File: config.mk
export PLATFORM = asap7
export DESIGN_NAME = regfile_arbiter
export DESIGN_NICKNAME = d
export VERILOG_FILES = /design/src/rtl/regfile_arb_pkg.sv /design/src/rtl/regfile_arb_pick.sv /design/src/rtl/regfile_arbiter.sv
export SDC_FILE = /design/constraint.sdc
export NUM_CORES = 1
export LEC_CHECK = 0
export BUFFER_PORTS_ARGS = -buffer_cell BUFx2_ASAP7_75t_R
export CAP_MARGIN = 25
export CORE_UTILIZATION = 43
export CORNER = BC
export DETAILED_ROUTE_END_ITERATION = 10
export PLACE_DENSITY = 0.78
export SLEW_MARGIN = 20
export SYNTH_ARGS = -nofsm -noshare
export SYNTH_HDL_FRONTEND = slang
export SYNTH_SLANG_ARGS = --single-unit
export TNS_END_PERCENT = 5
File: constraint.sdc
# times in ps, capacitances in fF
create_clock -name clk -period 185 [get_ports clk]
set_clock_uncertainty 10 [all_clocks]
set_input_delay 37 -clock clk [delete_from_list [all_inputs] [get_ports clk]]
set_output_delay 37 -clock clk [all_outputs]
set_load 2 [all_outputs]
File: src/rtl/regfile_arb_pkg.sv
// Shared types and default widths for the register file arbiter.
package regfile_arb_pkg;

    typedef enum logic [1:0] {
        OWN_NONE = 2'd0,
        OWN_CORE = 2'd1,
        OWN_DBG  = 2'd2
    } owner_e;

    localparam int ADDR_W = 3;
    localparam int DATA_W = 8;
    localparam int CNT_W  = 8;

endpackage

File: src/rtl/regfile_arb_pick.sv
// Combinational next-owner selection for the register file arbiter.
// REGFILE_ARB_ROUND_ROBIN_EN selects round-robin contention; default is core over debug.
module regfile_arb_pick
    import regfile_arb_pkg::*;
(
    input  logic   core_req_i,
    input  logic   dbg_req_i,
    input  logic   core_lock_i,
    input  logic   dbg_lock_i,
    input  owner_e owner_i,
    input  owner_e last_i,
    output owner_e next_o,
    output logic   contended_o
);

    logic core_cand;
    logic dbg_cand;

    always_comb begin
        next_o    = OWN_NONE;
        // the current owner sits out one edge unless it holds a lock
        core_cand = core_req_i && (owner_i != OWN_CORE);
        dbg_cand  = dbg_req_i && (owner_i != OWN_DBG);
        if (owner_i == OWN_CORE && core_lock_i && core_req_i) begin
            next_o = OWN_CORE;
        end else if (owner_i == OWN_DBG && dbg_lock_i && dbg_req_i) begin
            next_o = OWN_DBG;
        end else if (core_cand && dbg_cand) begin
`ifdef REGFILE_ARB_ROUND_ROBIN_EN
            next_o = (last_i == OWN_CORE) ? OWN_DBG : OWN_CORE;
`else
            next_o = OWN_CORE;
`endif
        end else if (core_cand) begin
            next_o = OWN_CORE;
        end else if (dbg_cand) begin
            next_o = OWN_DBG;
        end
    end

    // only one owner can be picked, so two live requests always leave one waiting
    assign contended_o = core_req_i && dbg_req_i;

`ifndef REGFILE_ARB_ROUND_ROBIN_EN
    logic unused_last;
    assign unused_last = ^last_i;
`endif

endmodule

File: src/rtl/regfile_arbiter.sv
// Arbitrates the register file port between the core path and the debug port.
// Define REGFILE_ARB_ROUND_ROBIN_EN for round-robin contention instead of core priority.
module regfile_arbiter
    import regfile_arb_pkg::*;
#(
    parameter int ADDR_W = regfile_arb_pkg::ADDR_W,
    parameter int DATA_W = regfile_arb_pkg::DATA_W,
    parameter int CNT_W  = regfile_arb_pkg::CNT_W
) (
    input  logic              clk,
    input  logic              reset,
    input  logic              halt,
    input  logic              core_req,
    input  logic              dbg_req,
    input  logic              core_lock,
    input  logic              dbg_lock,
    input  logic              core_we,
    input  logic              dbg_we,
    input  logic [ADDR_W-1:0] core_addr,
    input  logic [ADDR_W-1:0] dbg_addr,
    input  logic [DATA_W-1:0] core_wdata,
    input  logic [DATA_W-1:0] dbg_wdata,
    output logic              core_gnt,
    output logic              dbg_gnt,
    output logic [DATA_W-1:0] core_rdata,
    output logic [DATA_W-1:0] dbg_rdata,
    output logic              core_rvalid,
    output logic              dbg_rvalid,
    output logic [ADDR_W-1:0] rf_addr,
    output logic              rf_we,
    output logic [DATA_W-1:0] rf_wdata,
    input  logic [DATA_W-1:0] rf_rdata,
    output logic [CNT_W-1:0]  conflict_cnt
);

    owner_e            owner_q, owner_d;
    owner_e            last_q, last_d;
    logic [CNT_W-1:0]  cnt_q, cnt_d;
    logic [DATA_W-1:0] core_rdata_q, core_rdata_d;
    logic [DATA_W-1:0] dbg_rdata_q, dbg_rdata_d;
    logic              core_rvalid_q, core_rvalid_d;
    logic              dbg_rvalid_q, dbg_rvalid_d;
    logic              core_eff;
    logic              contended;

    assign core_eff = core_req && !halt;

    regfile_arb_pick u_pick (
        .core_req_i  (core_eff),
        .dbg_req_i   (dbg_req),
        .core_lock_i (core_lock),
        .dbg_lock_i  (dbg_lock),
        .owner_i     (owner_q),
        .last_i      (last_q),
        .next_o      (owner_d),
        .contended_o (contended)
    );

    always_comb begin
        last_d        = (owner_d != OWN_NONE) ? owner_d : last_q;
        cnt_d         = (contended && cnt_q != '1) ? cnt_q + CNT_W'(1) : cnt_q;
        core_rvalid_d = (owner_q == OWN_CORE) && !core_we;
        dbg_rvalid_d  = (owner_q == OWN_DBG) && !dbg_we;
        core_rdata_d  = core_rvalid_d ? rf_rdata : core_rdata_q;
        dbg_rdata_d   = dbg_rvalid_d ? rf_rdata : dbg_rdata_q;
    end

    // port mux follows the registered owner so reset kills a write immediately
    always_comb begin
        rf_we    = 1'b0;
        rf_addr  = '0;
        rf_wdata = '0;
        case (owner_q)
            OWN_CORE: begin
                rf_we    = core_we;
                rf_addr  = core_addr;
                rf_wdata = core_wdata;
            end
            OWN_DBG: begin
                rf_we    = dbg_we;
                rf_addr  = dbg_addr;
                rf_wdata = dbg_wdata;
            end
            default: ;
        endcase
    end

    always_ff @(posedge clk or posedge reset) begin
        if (reset) begin
            owner_q       <= OWN_NONE;
            last_q        <= OWN_DBG;
            cnt_q         <= '0;
            core_rdata_q  <= '0;
            dbg_rdata_q   <= '0;
            core_rvalid_q <= 1'b0;
            dbg_rvalid_q  <= 1'b0;
        end else begin
            owner_q       <= owner_d;
            last_q        <= last_d;
            cnt_q         <= cnt_d;
            core_rdata_q  <= core_rdata_d;
            dbg_rdata_q   <= dbg_rdata_d;
            core_rvalid_q <= core_rvalid_d;
            dbg_rvalid_q  <= dbg_rvalid_d;
        end
    end

    assign core_gnt     = (owner_q == OWN_CORE);
    assign dbg_gnt      = (owner_q == OWN_DBG);
    assign core_rdata   = core_rdata_q;
    assign dbg_rdata    = dbg_rdata_q;
    assign core_rvalid  = core_rvalid_q;
    assign dbg_rvalid   = dbg_rvalid_q;
    assign conflict_cnt = cnt_q;

endmodule

=== Word-level counts from Yosys, hierarchy flattened ===
Cells that the tools add are included.

* Eq/ne operators: 5
* Add/sub/neg operators: 1
* Reductions and logical operators: 15
* Multiplexer cells: 8

{| class="wikitable"
|+ Operators by type and width
! cell !! number
|-
| one-hot mux 8 bit (2 select lines) || 1
|-
| logical AND 1 bit || 12
|-
| 2-to-1 mux 2 bit || 5
|-
| adder 8 x 1 -> 8 bit, second input constant || 1
|-
| inequality test 8 bit, second input constant || 1
|-
| one-hot mux 3 bit (2 select lines) || 1
|-
| zero test 1 bit || 3
|-
| equality test 2 x 1 -> 1 bit, second input constant || 1
|-
| equality test 2 bit, second input constant || 1
|-
| inequality test 2 x 1 -> 1 bit, second input constant || 1
|-
| inequality test 2 bit, second input constant || 1
|-
| one-hot mux 1 bit (2 select lines) || 1
|}

* Bits in registers: 28
* Input port bits: 39
* Word-level logic and storage cells: 35
* Output and inout bits: 40

=== Logic depth before layout (Yosys ltp) ===
Gate-level depths: netlist (run 1).

* Depth in word-level cells: 7
* Gate-level depth with buffers: 5
* Mapped depth without buffers: 5

=== By module ===
Synthesis (run 1) repeated with hierarchy kept, for this count alone.

* Cell total of the unflattened synthesis: 155
* Area total of the unflattened synthesis: 22.045 µm²

{| class="wikitable"
|+ Modules (own cells, without submodules)
! module !! cells an instance !! area each (µm²) !! instances !! seq. area each (µm²)
|-
| regfile_arbiter || 143 || 20.995 || 1 || 11.372
|-
| regfile_arb_pick || 12 || 1.050 || 1 || 0.000
|}

=== Worst setup path before layout (run 1) ===
No wires, ideal clock.

* Kind: register to output
* Start: register owner_q[0]
* End: output rf_addr[0]
* Cell stages (with the launch flop): 6
* Required time: 138.0 ps
* Arrival time: 145.4 ps
* Slack: -7.4 ps
* Path buffers: 1
* Cells stage by stage: DFFASRHQNx1 > INVx1 > NAND2x1 > INVx1 > BUFx2 > AO22x1

* Cells in the longest elaborated chain, start to end: 2
* Elaborated cells between the ends (all ways): 3
* Those cells by class: eq/ne (2); mux (1)

{| class="wikitable"
|+ Ends and longest elaborated chain
! item !! line !! RTL
|-
| start, declared || regfile_arbiter.sv:36 || <nowiki>owner_e owner_q, owner_d;</nowiki>
|-
| start signal, assigned || regfile_arbiter.sv:98 || <nowiki>owner_q <= owner_d;</nowiki>
|-
| equality test 2 x 1 -> 1 bit || -- ||
|-
| via core_gnt || regfile_arbiter.sv:23 || <nowiki>output logic core_gnt,</nowiki>
|-
| one-hot mux 3 bit (2 select lines) || regfile_arbiter.sv:73 || <nowiki>case (owner_q)</nowiki>
|-
| end, declared || regfile_arbiter.sv:29 || <nowiki>output logic [ADDR_W-1:0] rf_addr,</nowiki>
|}

The timed path passes the listed nets, and every way through them passes these cells.

=== Worst setup path after layout (run 1) ===
* Start: register owner_q[1]
* End: output rf_addr[2]

* Cells in the longest elaborated chain, start to end: 2
* Elaborated cells between the ends (all ways): 3
* Those cells by class: eq/ne (2); mux (1)

{| class="wikitable"
|+ Ends and longest elaborated chain
! item !! line
|-
| equality test 2 bit or equality test 2 x 1 -> 1 bit (tied branches) || regfile_arbiter.sv:73
|-
| one-hot mux 3 bit (2 select lines) * || regfile_arbiter.sv:73
|}

Every way passes the cells marked *; elsewhere a longest branch is shown, timed or not.

==> results.json, run 1 <==
{
  "crit_fanout": 7,
  "yosys.area_share.simple": 0.166,
  "multi_input_area_um2": 8.11,
  "m4WireLength_um": 57,
  "hpwl_um": 388,
  "hold_violations": 0,
  "avgViaCountPerCell": 5.77,
  "htreeDepth": 1,
  "grt_max_degree": 29,
  "numCtsBuffers": 3,
  "pwr_density_cell_nw_per_um2": 26400,
  "portBuffers": 78,
  "grt_first_pass_wirelength_um": 759,
  "top_layer": "M5",
  "rr_startpoint": "conflict_cnt[3]",
  "worstMarginPinSlew_ps": 62.6,
  "max_freq_ghz": 4.73,
  "tritoncts": "built",
  "areaGrowthSynthToFinish_pct": 48.4,
  "die-area_um2": 79.3,
  "fin_area_um2": 30.4,
  "ir_drop_uv": 6280,
  "cp-startpoint": "owner_q[1]",
  "drc": 0,
  "avgSynthCellArea_um2": 0.142,
  "seqCellArea_um2": 10.6,
  "p_comb_frac": 0.464,
  "drt-initial-drc-count": 20,
  "fillers": 269,
  "hold_slack_ps": 5.52,
  "clockBufferDepth": 2,
  "overflow": 0,
  "synth_comb_area_leader": "compound AO/OA/AOI/OAI gates",
  "hold_class": "input pin to async pin",
  "setup_viol": 14,
  "cap_violations": 0,
  "drt_pass1_iterations": 2,
  "synth_compound_area_frac": 0.198,
  "final_max_slew_viol_count": 0,
  "dr_wl_m3_um": 218,
  "gp_congestion": 0.516,
  "wl_per_cell_um": 1.50,
  "grt_pass1_vias": 1738,
  "seq_power_share": 0.398,
  "wl_m2_um": 149,
  "arrival_ps": 164,
  "post-route-period-util": 1.14,
  "most-common-layout-cells": "68 x BUFx2, 30 x INVx1, 28 x DFFASRHQNx1, 28 x TIEHIx1, 25 x BUFx3",
  "setup.worst_path.start_class": "register",
  "synthAdderAreaFrac": 0,
  "cts_sinks": 28,
  "cts_root_buf": "BUFx2",
  "critical_path_class": "register to primary output",
  "switchingPower_w": 0.000275,
  "switching_share": 0.341,
  "critPathRequiredTime_ps": 138,
  "synthXorXnorAreaFrac": 0.0242,
  "period_minus_slack_ps": 211,
  "syn_area_um2": 20.5,
  "num_vias": 1793,
  "p_leak_nw": 14.7,
  "violations": "setup timing",
  "rsz0062_at_grt": "true",
  "initial_core_util": 0.443,
  "syn_inst": 144,
  "fin_ws_ps": -26.4,
  "slew_headroom": 0.804,
  "antenna_left": 0,
  "post-route-util": 0.658,
  "ys_warn_count": 1,
  "routed_wirelength_um": 468,
  "nets": 301,
  "ys_ff_latch": 28,
  "core_um2": 46.3,
  "grt_usage": 0.0754,
  "crit_path_end_kind": "primary output",
  "rows": 25,
  "finalPower_w": 0.000804,
  "die_w_um": 8.91,
  "clk_pin_slew_ps": 33,
  "placed_cell_area_um2": 29.5,
  "power.internal_w": 0.000530,
  "synth_seq_area_share": 0.517,
  "pin_count": 79,
  "status": "finished with violations",
  "clkPwrFrac": 0.138,
  "diodes": 0,
  "mostFrequentLayoutCell": "BUFx2",
  "synth_cell_types": 20,
  "drive_above_1_share": 0.483,
  "clock_latency_ps": 37,
  "fp.dieH_um": 8.91
}
==> synthesized netlist by cell type <==
master / instances / share of area
DFFASRHQNx1: 28 / 0.52
AND5x1: 1 / 0.0057
XNOR2x1: 1 / 0.0085
OR5x1: 2 / 0.011
INVx1: 35 / 0.075
OR3x1: 18 / 0.077
AO22x1: 12 / 0.077
BUFx2: 5 / 0.018
TIEHIx1: 1 / 0.0021
AO32x1: 1 / 0.0057
OA21x2: 17 / 0.085
NOR2x1: 6 / 0.026
AND3x1: 3 / 0.013
AOI21x1: 3 / 0.017
AOI211x1: 1 / 0.0085
OA211x2: 1 / 0.0057
NAND2x1: 4 / 0.017
OR4x2: 2 / 0.011
XNOR2x2: 2 / 0.016
OR4x1: 1 / 0.0050
==> worst max-delay path: stages, from the launching register on <==
cell         delay (ps)
DFFASRHQNx1          57
INVx2                11
NAND2x2              15
INVx4                 9
AO22x1               21
BUFx3                14
==> layer usage <==
layer,GRT usage,vias up
M2,0.154,925
M7,0,-
M5,0.0346,0
M1,-,682
M4,0.0289,48
M3,0.151,138
M6,0,0
==> what timing repair did <==
item | CTS | global route
setup endpoints to repair | 15 | 23
resized for setup | 19 | 3
hold buffers | 0 | 0
pin swaps | 6 | 1
setup buffers | 2 | 0
gates cloned | 1 | 0
==> flip-flops by register name (all words and copies together) (netlist names) <==
register and count:
conflict_cnt 8, owner_q 2, dbg_rdata 8, core_rdata 8, dbg_rvalid 1, core_rvalid 1
==> layout make-up <==
cell class	instances	share of cell area
multi-input cells	75	0.266
repair inverters	1	0.00239
flip-flops and latches	28	0.349
tie cells	28	0.0402
inverters	35	0.0541
repair buffers	90	0.227
clock buffers	4	0.0129
well taps	50	0.0479
==> power by group through the flow <==
stage	logic [W]	registers [W]	clock network, W
floorplan	0.000208	0.000336	0
global placement	0.000363	0.000327	0
detailed placement	0.000365	0.000328	0
CTS	0.000375	0.000321	0.000112
finish	0.000373	0.000321	0.000111
global route	0.000392	0.000324	0.000120
==> worst paths after layout <==
kind	to	slack, ps	cells past startpoint
setup / recovery	rf_addr[2]	-26	5
setup reg to reg	conflict_cnt[1]	0.01	4
min in group clk	conflict_cnt[5]	9	3
hold reg to reg	conflict_cnt[7]	31	1
hold / removal	dbg_rdata[3]	6	3
max in group asynchronous	core_rdata[5]	139	3
==> cells by family (layout without fill, tap and decap cells) <==
family,after synthesis,after routing
XOR/XNOR,3,3
AO/OA/AOI/OAI,35,35
other,1,28
AND/OR/NAND/NOR,37,37
buffers and inverters,40,130
flip-flops,28,28
==> through the flow <==
stage | instances | setup slack [ps] | TNS [ps]
after floorplan | 171 | 0.432 | 0
after global placement | 304 | 8.00 | 0
after detailed placement | 304 | 5.34 | 0
after CTS | 311 | -30.5 | -380
after global routing | 311 | -33.4 | -422
final | 311 | -26.4 | -323
No activity file was read; power rests on OpenSTA's default activity.
==> run 2, diff against run 1 <==
--- a/config.mk
+++ b/config.mk
@@ -5,12 +5,14 @@
 export SDC_FILE = /design/constraint.sdc
 export NUM_CORES = 1
 export LEC_CHECK = 0
+export ABC_AREA = 1
 export BUFFER_PORTS_ARGS = -buffer_cell BUFx2_ASAP7_75t_R
 export CAP_MARGIN = 25
 export CORE_UTILIZATION = 43
 export CORNER = BC
 export DETAILED_ROUTE_END_ITERATION = 10
-export PLACE_DENSITY = 0.78
+export PLACE_DENSITY = 0.77
+export REMOVE_ABC_BUFFERS = 1
 export SLEW_MARGIN = 20
 export SYNTH_ARGS = -nofsm -noshare
 export SYNTH_HDL_FRONTEND = slang
==> results.json, run 2 <==
{
  "synth_comb_area_leader": "simple AND/OR/NAND/NOR gates",
  "max_freq_ghz": 4.74,
  "crit_fanout": 7,
  "syn_area_um2": 22.1,
  "hold_class": "input pin to async pin",
  "grt_usage": 0.0783,
  "fin_area_um2": 32.6,
  "drt-initial-drc-count": 51,
  "switching_share": 0.395,
  "critical_path_class": "register to primary output",
  "slew_headroom": 0.747,
  "switchingPower_w": 0.000325,
  "nets": 316,
  "ir_drop_uv": 4800,
  "critPathRequiredTime_ps": 138,
  "cap_violations": 0,
  "p_leak_nw": 16.1,
  "overflow": 0,
  "core_um2": 50.0,
  "clkPwrFrac": 0.122,
  "worstReg2RegEnd": "conflict_cnt[6]",
  "tritoncts": "built",
  "setup_viol": 14,
  "routed_wirelength_um": 534,
  "violations": "setup timing",
  "grt_first_pass_wirelength_um": 840,
  "r2r_setup_slack_ps": 0.05,
  "yosys.area_share.simple": 0.208,
  "async_flop_share": 1.00,
  "m2_usage": 0.166,
  "fp.dieH_um": 9.16,
  "drive_above_1_share": 0.446,
  "synth_cell_types": 22,
  "cts_root_buf": "BUFx2",
  "synth_area_leaders": "DFFASRHQNx1 48%, AND3x1 7.5%, AO21x1 7.1%, AO22x1 7.1%, INVx1 6.5%",
  "synth.most_common_cell": "INVx1",
  "reg2regPathDepth": 6,
  "pwr_density_cell_nw_per_um2": 25300,
  "global_route.usage.m4": 0.0436,
  "hold_violations": 0,
  "ys.flop_type": "DFFASRHQNx1",
  "synth_commonest_cells": "33 x INVx1, 28 x DFFASRHQNx1, 19 x AND3x1, 18 x AO21x1, 12 x AO22x1",
  "final_max_slew_viol_count": 0,
  "clk_pin_slew_ps": 38,
  "drc": 0,
  "initial_core_util": 0.441,
  "ys_ff_latch": 28,
  "drt_pass1_iterations": 2,
  "rsz0062_at_grt": "true",
  "postCtsHoldBufs": 0,
  "htreeDepth": 1,
  "clockBufferDepth": 2,
  "diodes": 0,
  "synth_seq_area_share": 0.481,
  "power.internal_w": 0.000498,
  "crit_path_end_kind": "primary output",
  "worstMarginPinSlew_ps": 80.9,
  "die_w_um": 9.16,
  "synth_top_area_cell": "DFFASRHQNx1",
  "num_vias": 1853,
  "grt_max_degree": 29,
  "placed_cell_area_um2": 30.7,
  "avgSynthCellArea_um2": 0.140,
  "rr_startpoint": "conflict_cnt[1]",
  "arrival_ps": 164,
  "cts_sinks": 28,
  "antenna_left": 0,
  "syn_inst": 158,
  "synth_top_area_share": 0.481,
  "seq_power_share": 0.377,
  "finalPower_w": 0.000823,
  "rows": 26,
  "avgViaCountPerCell": 5.65,
  "mostFrequentLayoutCell": "BUFx2",
  "pin_count": 79,
  "post-route-util": 0.651,
  "grt.busiest_layer": "M2",
  "portBuffers": 78,
  "fin_ws_ps": -26.0,
  "status": "finished with violations",
  "hpwl_um": 396,
  "most-common-layout-cells": "63 x BUFx2, 28 x INVx1, 28 x DFFASRHQNx1, 28 x TIEHIx1, 25 x BUFx3",
  "p_comb_frac": 0.502,
  "post-route-period-util": 1.14,
  "period_minus_slack_ps": 211,
  "synthXorXnorAreaFrac": 0.0370,
  "clock_latency_ps": 39,
  "areaGrowthSynthToFinish_pct": 47.6,
  "gr-usage-m3": 0.143,
  "synthAdderAreaFrac": 0,
  "gp_congestion": 0.544,
  "setup.worst_path.start_class": "register",
  "synth_compound_area_frac": 0.179,
  "grt_pass1_vias": 1771,
  "numCtsBuffers": 3,
  "die-area_um2": 84.0,
  "ys_warn_count": 1,
  "wl_per_cell_um": 1.63
}
[run 2: cell count changes after synthesis, sizes merged, moves of 2 or more]
| cell | previous run | this run |
|---|---|---|
| OR5 | 2 | 0 |
| NOR2 | 6 | 11 |
| OR3 | 18 | 0 |
| NAND2 | 4 | 11 |
| AO21 | 0 | 18 |
| XOR2 | 0 | 5 |
| OR4 | 3 | 1 |
| OA21 | 17 | 1 |
| XNOR2 | 3 | 0 |
| NAND3 | 0 | 2 |
| AND3 | 3 | 19 |
| INV | 35 | 38 |
| OAI21 | 0 | 4 |
[run 2: final cells by class]
class	count	area, um2
Tie cell	28	1.22
Inverter	38	1.85
Fill cell	280	17.5
Timing Repair Buffer	89	7.14
Tap cell	52	1.52
Sequential cell	28	10.6
Multi-Input combinational cell	89	9.94
Clock inverter	1	0.0729
Clock buffer	3	0.219
[run 2: logic make-up after synthesis]
logic type,after synthesis
xor gates and xnor gates,5
other,1
DFF,28
buffers and inverters,42
AOI/OAI and AO/OA,37
and+or+nand+nor,45
[run 2: worst max-delay path by stage]
stage               cells after the start  slack [ps]               to            start
CTS                                     4         -23      rf_wdata[7]       owner_q[0]
floorplan                               3           2       rf_addr[0]       owner_q[0]
detailed placement                      5           3  conflict_cnt[6]  conflict_cnt[1]
finish                                  4         -26            rf_we       owner_q[1]
global placement                        5           5  conflict_cnt[6]  conflict_cnt[1]
global route                            4         -32      rf_wdata[1]       owner_q[1]
[run 2: layer usage]
| layer | vias to the layer above | wire [um] |
|---|---|---|
| M7 | - | 0 |
| M4 | 29 | 90 |
| M2 | 952 | 182 |
| M1 | 710 | - |
| M6 | 0 | 0 |
| M5 | 0 | 22 |
| M3 | 162 | 239 |
[run 2: power by group through the flow]
stage	logic (W)	registers, W	clock network (W)
floorplan	0.000240	0.000321	0
global placement	0.000380	0.000316	0
detailed placement	0.000383	0.000317	0
CTS	0.000408	0.000310	0.0000992
global route	0.000431	0.000313	0.000106
finish	0.000413	0.000310	0.000100
[run 2: timing repair]
item / 4_1_cts / 5_1_grt
pin swaps: 16 / 0
gates resized for setup: 28 / 11
setup buffers: 5 / 0
gates cloned: 2 / 0
endpoints found under the setup margin: 18 / 30
[run 2: critical path, cell delays in order (launching register included)]
cell,delay (ps)
DFFASRHQNx1,52
BUFx3,21
NOR2x2,14
AO22x1,23
BUFx3,14
[run 2: through the flow]
step | setup WS (ps) | std cells | TNS (ps) | hold slack [ps]
floorplan | 2.22 | 181 | 0 | 28.2
global placement | 5.30 | 317 | 0 | 29.1
detailed placement | 2.64 | 317 | 0 | 29.6
CTS | -22.7 | 328 | -288 | 5.84
global route | -31.9 | 328 | -426 | 3.77
finish | -26.0 | 328 | -326 | 2.90
==> run 3, diff against run 2 <==
==> constraint.sdc (replaced) <==
# times in ps, capacitances in fF
create_clock -name clk -period 185 [get_ports clk]
set_clock_uncertainty 10 [all_clocks]
set_input_delay 18.5 -clock clk [delete_from_list [all_inputs] [get_ports clk]]
set_output_delay 18.5 -clock clk [all_outputs]
set_load 2 [all_outputs]
==> results.json, run 3 (same netlist as run 2, synthesis figures left out) <==
{
  "nets": 333,
  "drive_above_1_share": 0.481,
  "post-route-util": 0.674,
  "dr_wl_m3_um": 242,
  "grt_pass1_vias": 1892,
  "period_minus_slack_ps": 196,
  "drt_pass1_iterations": 4,
  "setup.worst_path.start_class": "register",
  "dp_slack_ps": 12.0,
  "hold_slack_ps": -1.07,
  "grt_max_degree": 29,
  "post-route-period-util": 1.06,
  "setup-tns-final_ps": -127,
  "hold_class": "input pin to async pin",
  "p_leak_nw": 16.8,
  "pwr_density_cell_nw_per_um2": 24600,
  "routed_wirelength_um": 532,
  "cts_root_buf": "BUFx2",
  "critPathRequiredTime_ps": 157,
  "stdcell_count": 345,
  "status": "finished with violations",
  "areaGrowthSynthToFinish_pct": 52.8,
  "final_max_slew_viol_count": 0,
  "critical_path_class": "register to primary output",
  "num_vias": 1928,
  "fillers": 290,
  "path_cells": "INVx2, NOR2x2, BUFx6f, AO22x2, BUFx3",
  "slew_headroom": 0.806,
  "wl_per_cell_um": 1.54,
  "initial_core_util": 0.441,
  "diodes": 0,
  "worstMarginPinSlew_ps": 62.1,
  "grt_usage": 0.0782,
  "crit_path_end_kind": "primary output",
  "gp_congestion": 0.545,
  "clockBufferDepth": 2,
  "wl_m2_um": 180,
  "cp_num_buf_inv": 3,
  "fp.dieH_um": 9.16,
  "critical-path-top-delay-family": "flip-flops",
  "hold_violations": 4,
  "clk_pin_slew_ps": 35,
  "drt-initial-drc-count": 14,
  "max_freq_ghz": 5.10,
  "clock_latency_ps": 39,
  "tritoncts": "built",
  "ir_drop_uv": 6560,
  "avgViaCountPerCell": 5.59,
  "cap_violations": 0,
  "grt_first_pass_wirelength_um": 853,
  "antenna_left": 0,
  "numCtsBuffers": 3,
  "slowest_stage": "DFFASRHQNx1",
  "violations": "hold timing, setup timing",
  "pin_count": 79,
  "rsz0062_at_grt": "true",
  "portBuffers": 78,
  "cts_sinks": 28,
  "placedCellCount": 317,
  "die_w_um": 9.16,
  "setup_viol": 13,
  "drc": 0,
  "crit_fanout": 6,
  "rows": 26,
  "mostFrequentLayoutCell": "BUFx2",
  "core_um2": 50.0,
  "r2r_setup_slack_ps": 2,
  "most-common-layout-cells": "84 x BUFx2, 31 x INVx1, 28 x DFFASRHQNx1, 28 x TIEHIx1, 22 x BUFx3",
  "arrival_ps": 167,
  "fin_ws_ps": -11.0,
  "htreeDepth": 1,
  "overflow": 0,
  "hpwl_um": 393,
  "die-area_um2": 84.0,
  "critical-path-max-stage-delay_ps": 52,
  "m4WireLength_um": 82
}
==> run 3: timing repair <==
action / 4_1_cts / 5_1_grt
hold buffers: 15 / 0
setup endpoints to repair: 14 / 22
cloned: 2 / 1
pin swaps: 2 / 10
setup buffers: 4 / 2
resized for setup: 7 / 30
hold endpoints to repair: 48 / 0
==> run 3: path summary, 6_finish.rpt <==
path,start,to,depth (start not counted)
setup / recovery,owner_q[0],rf_addr[2],5
hold / removal,reset,conflict_cnt[3],4
setup reg to reg,owner_q[0],core_rdata[6],7
hold reg to reg,conflict_cnt[7],conflict_cnt[7],1
max in group asynchronous,reset,dbg_rdata[6],4
min in group clk,core_lock,owner_q[1],4
==> run 3: stage by stage <==
stage,total power (W),instance area (um2),hold WS [ps]
after floorplan,0.000562,23.0,19.5
after global placement,0.000685,30.7,29.3
after detailed placement,0.000689,30.7,29.4
after CTS,0.000817,32.9,0.553
after global routing,0.000856,33.7,0.241
final,0.000830,33.7,-1.07
==> run 3: cell type report <==
class | count | area [um2] | share of cell area
clock buffers | 4 | 0.394 | 0.0117
inverters | 38 | 1.81 | 0.0536
multi-input cells | 88 | 9.75 | 0.289
flip-flops and latches | 28 | 10.6 | 0.315
well taps | 52 | 1.52 | 0.0450
tie cells | 28 | 1.22 | 0.0363
repair buffers | 107 | 8.41 | 0.249
==> run 3: power by group <==
part / internal (W) / switching, W
Clock: 0.0000468 / 0.0000686
Sequential: 0.000273 / 0.0000425
Combinational: 0.000194 / 0.000205
==> run 3: metal layers <==
metal | vias to the layer above | track usage | part of all wire
M1 | 743 | - | -
M2 | 986 | 0.156 | 0.34
M3 | 168 | 0.146 | 0.45
M4 | 31 | 0.0498 | 0.15
M5 | 0 | 0.0340 | 0.049
M6 | 0 | 0 | 0
M7 | - | 0 | 0
==> run 3: worst min-delay path: cells and delay by family <==
kind	cells	cell delay, ps
buffers and inverters	4	58
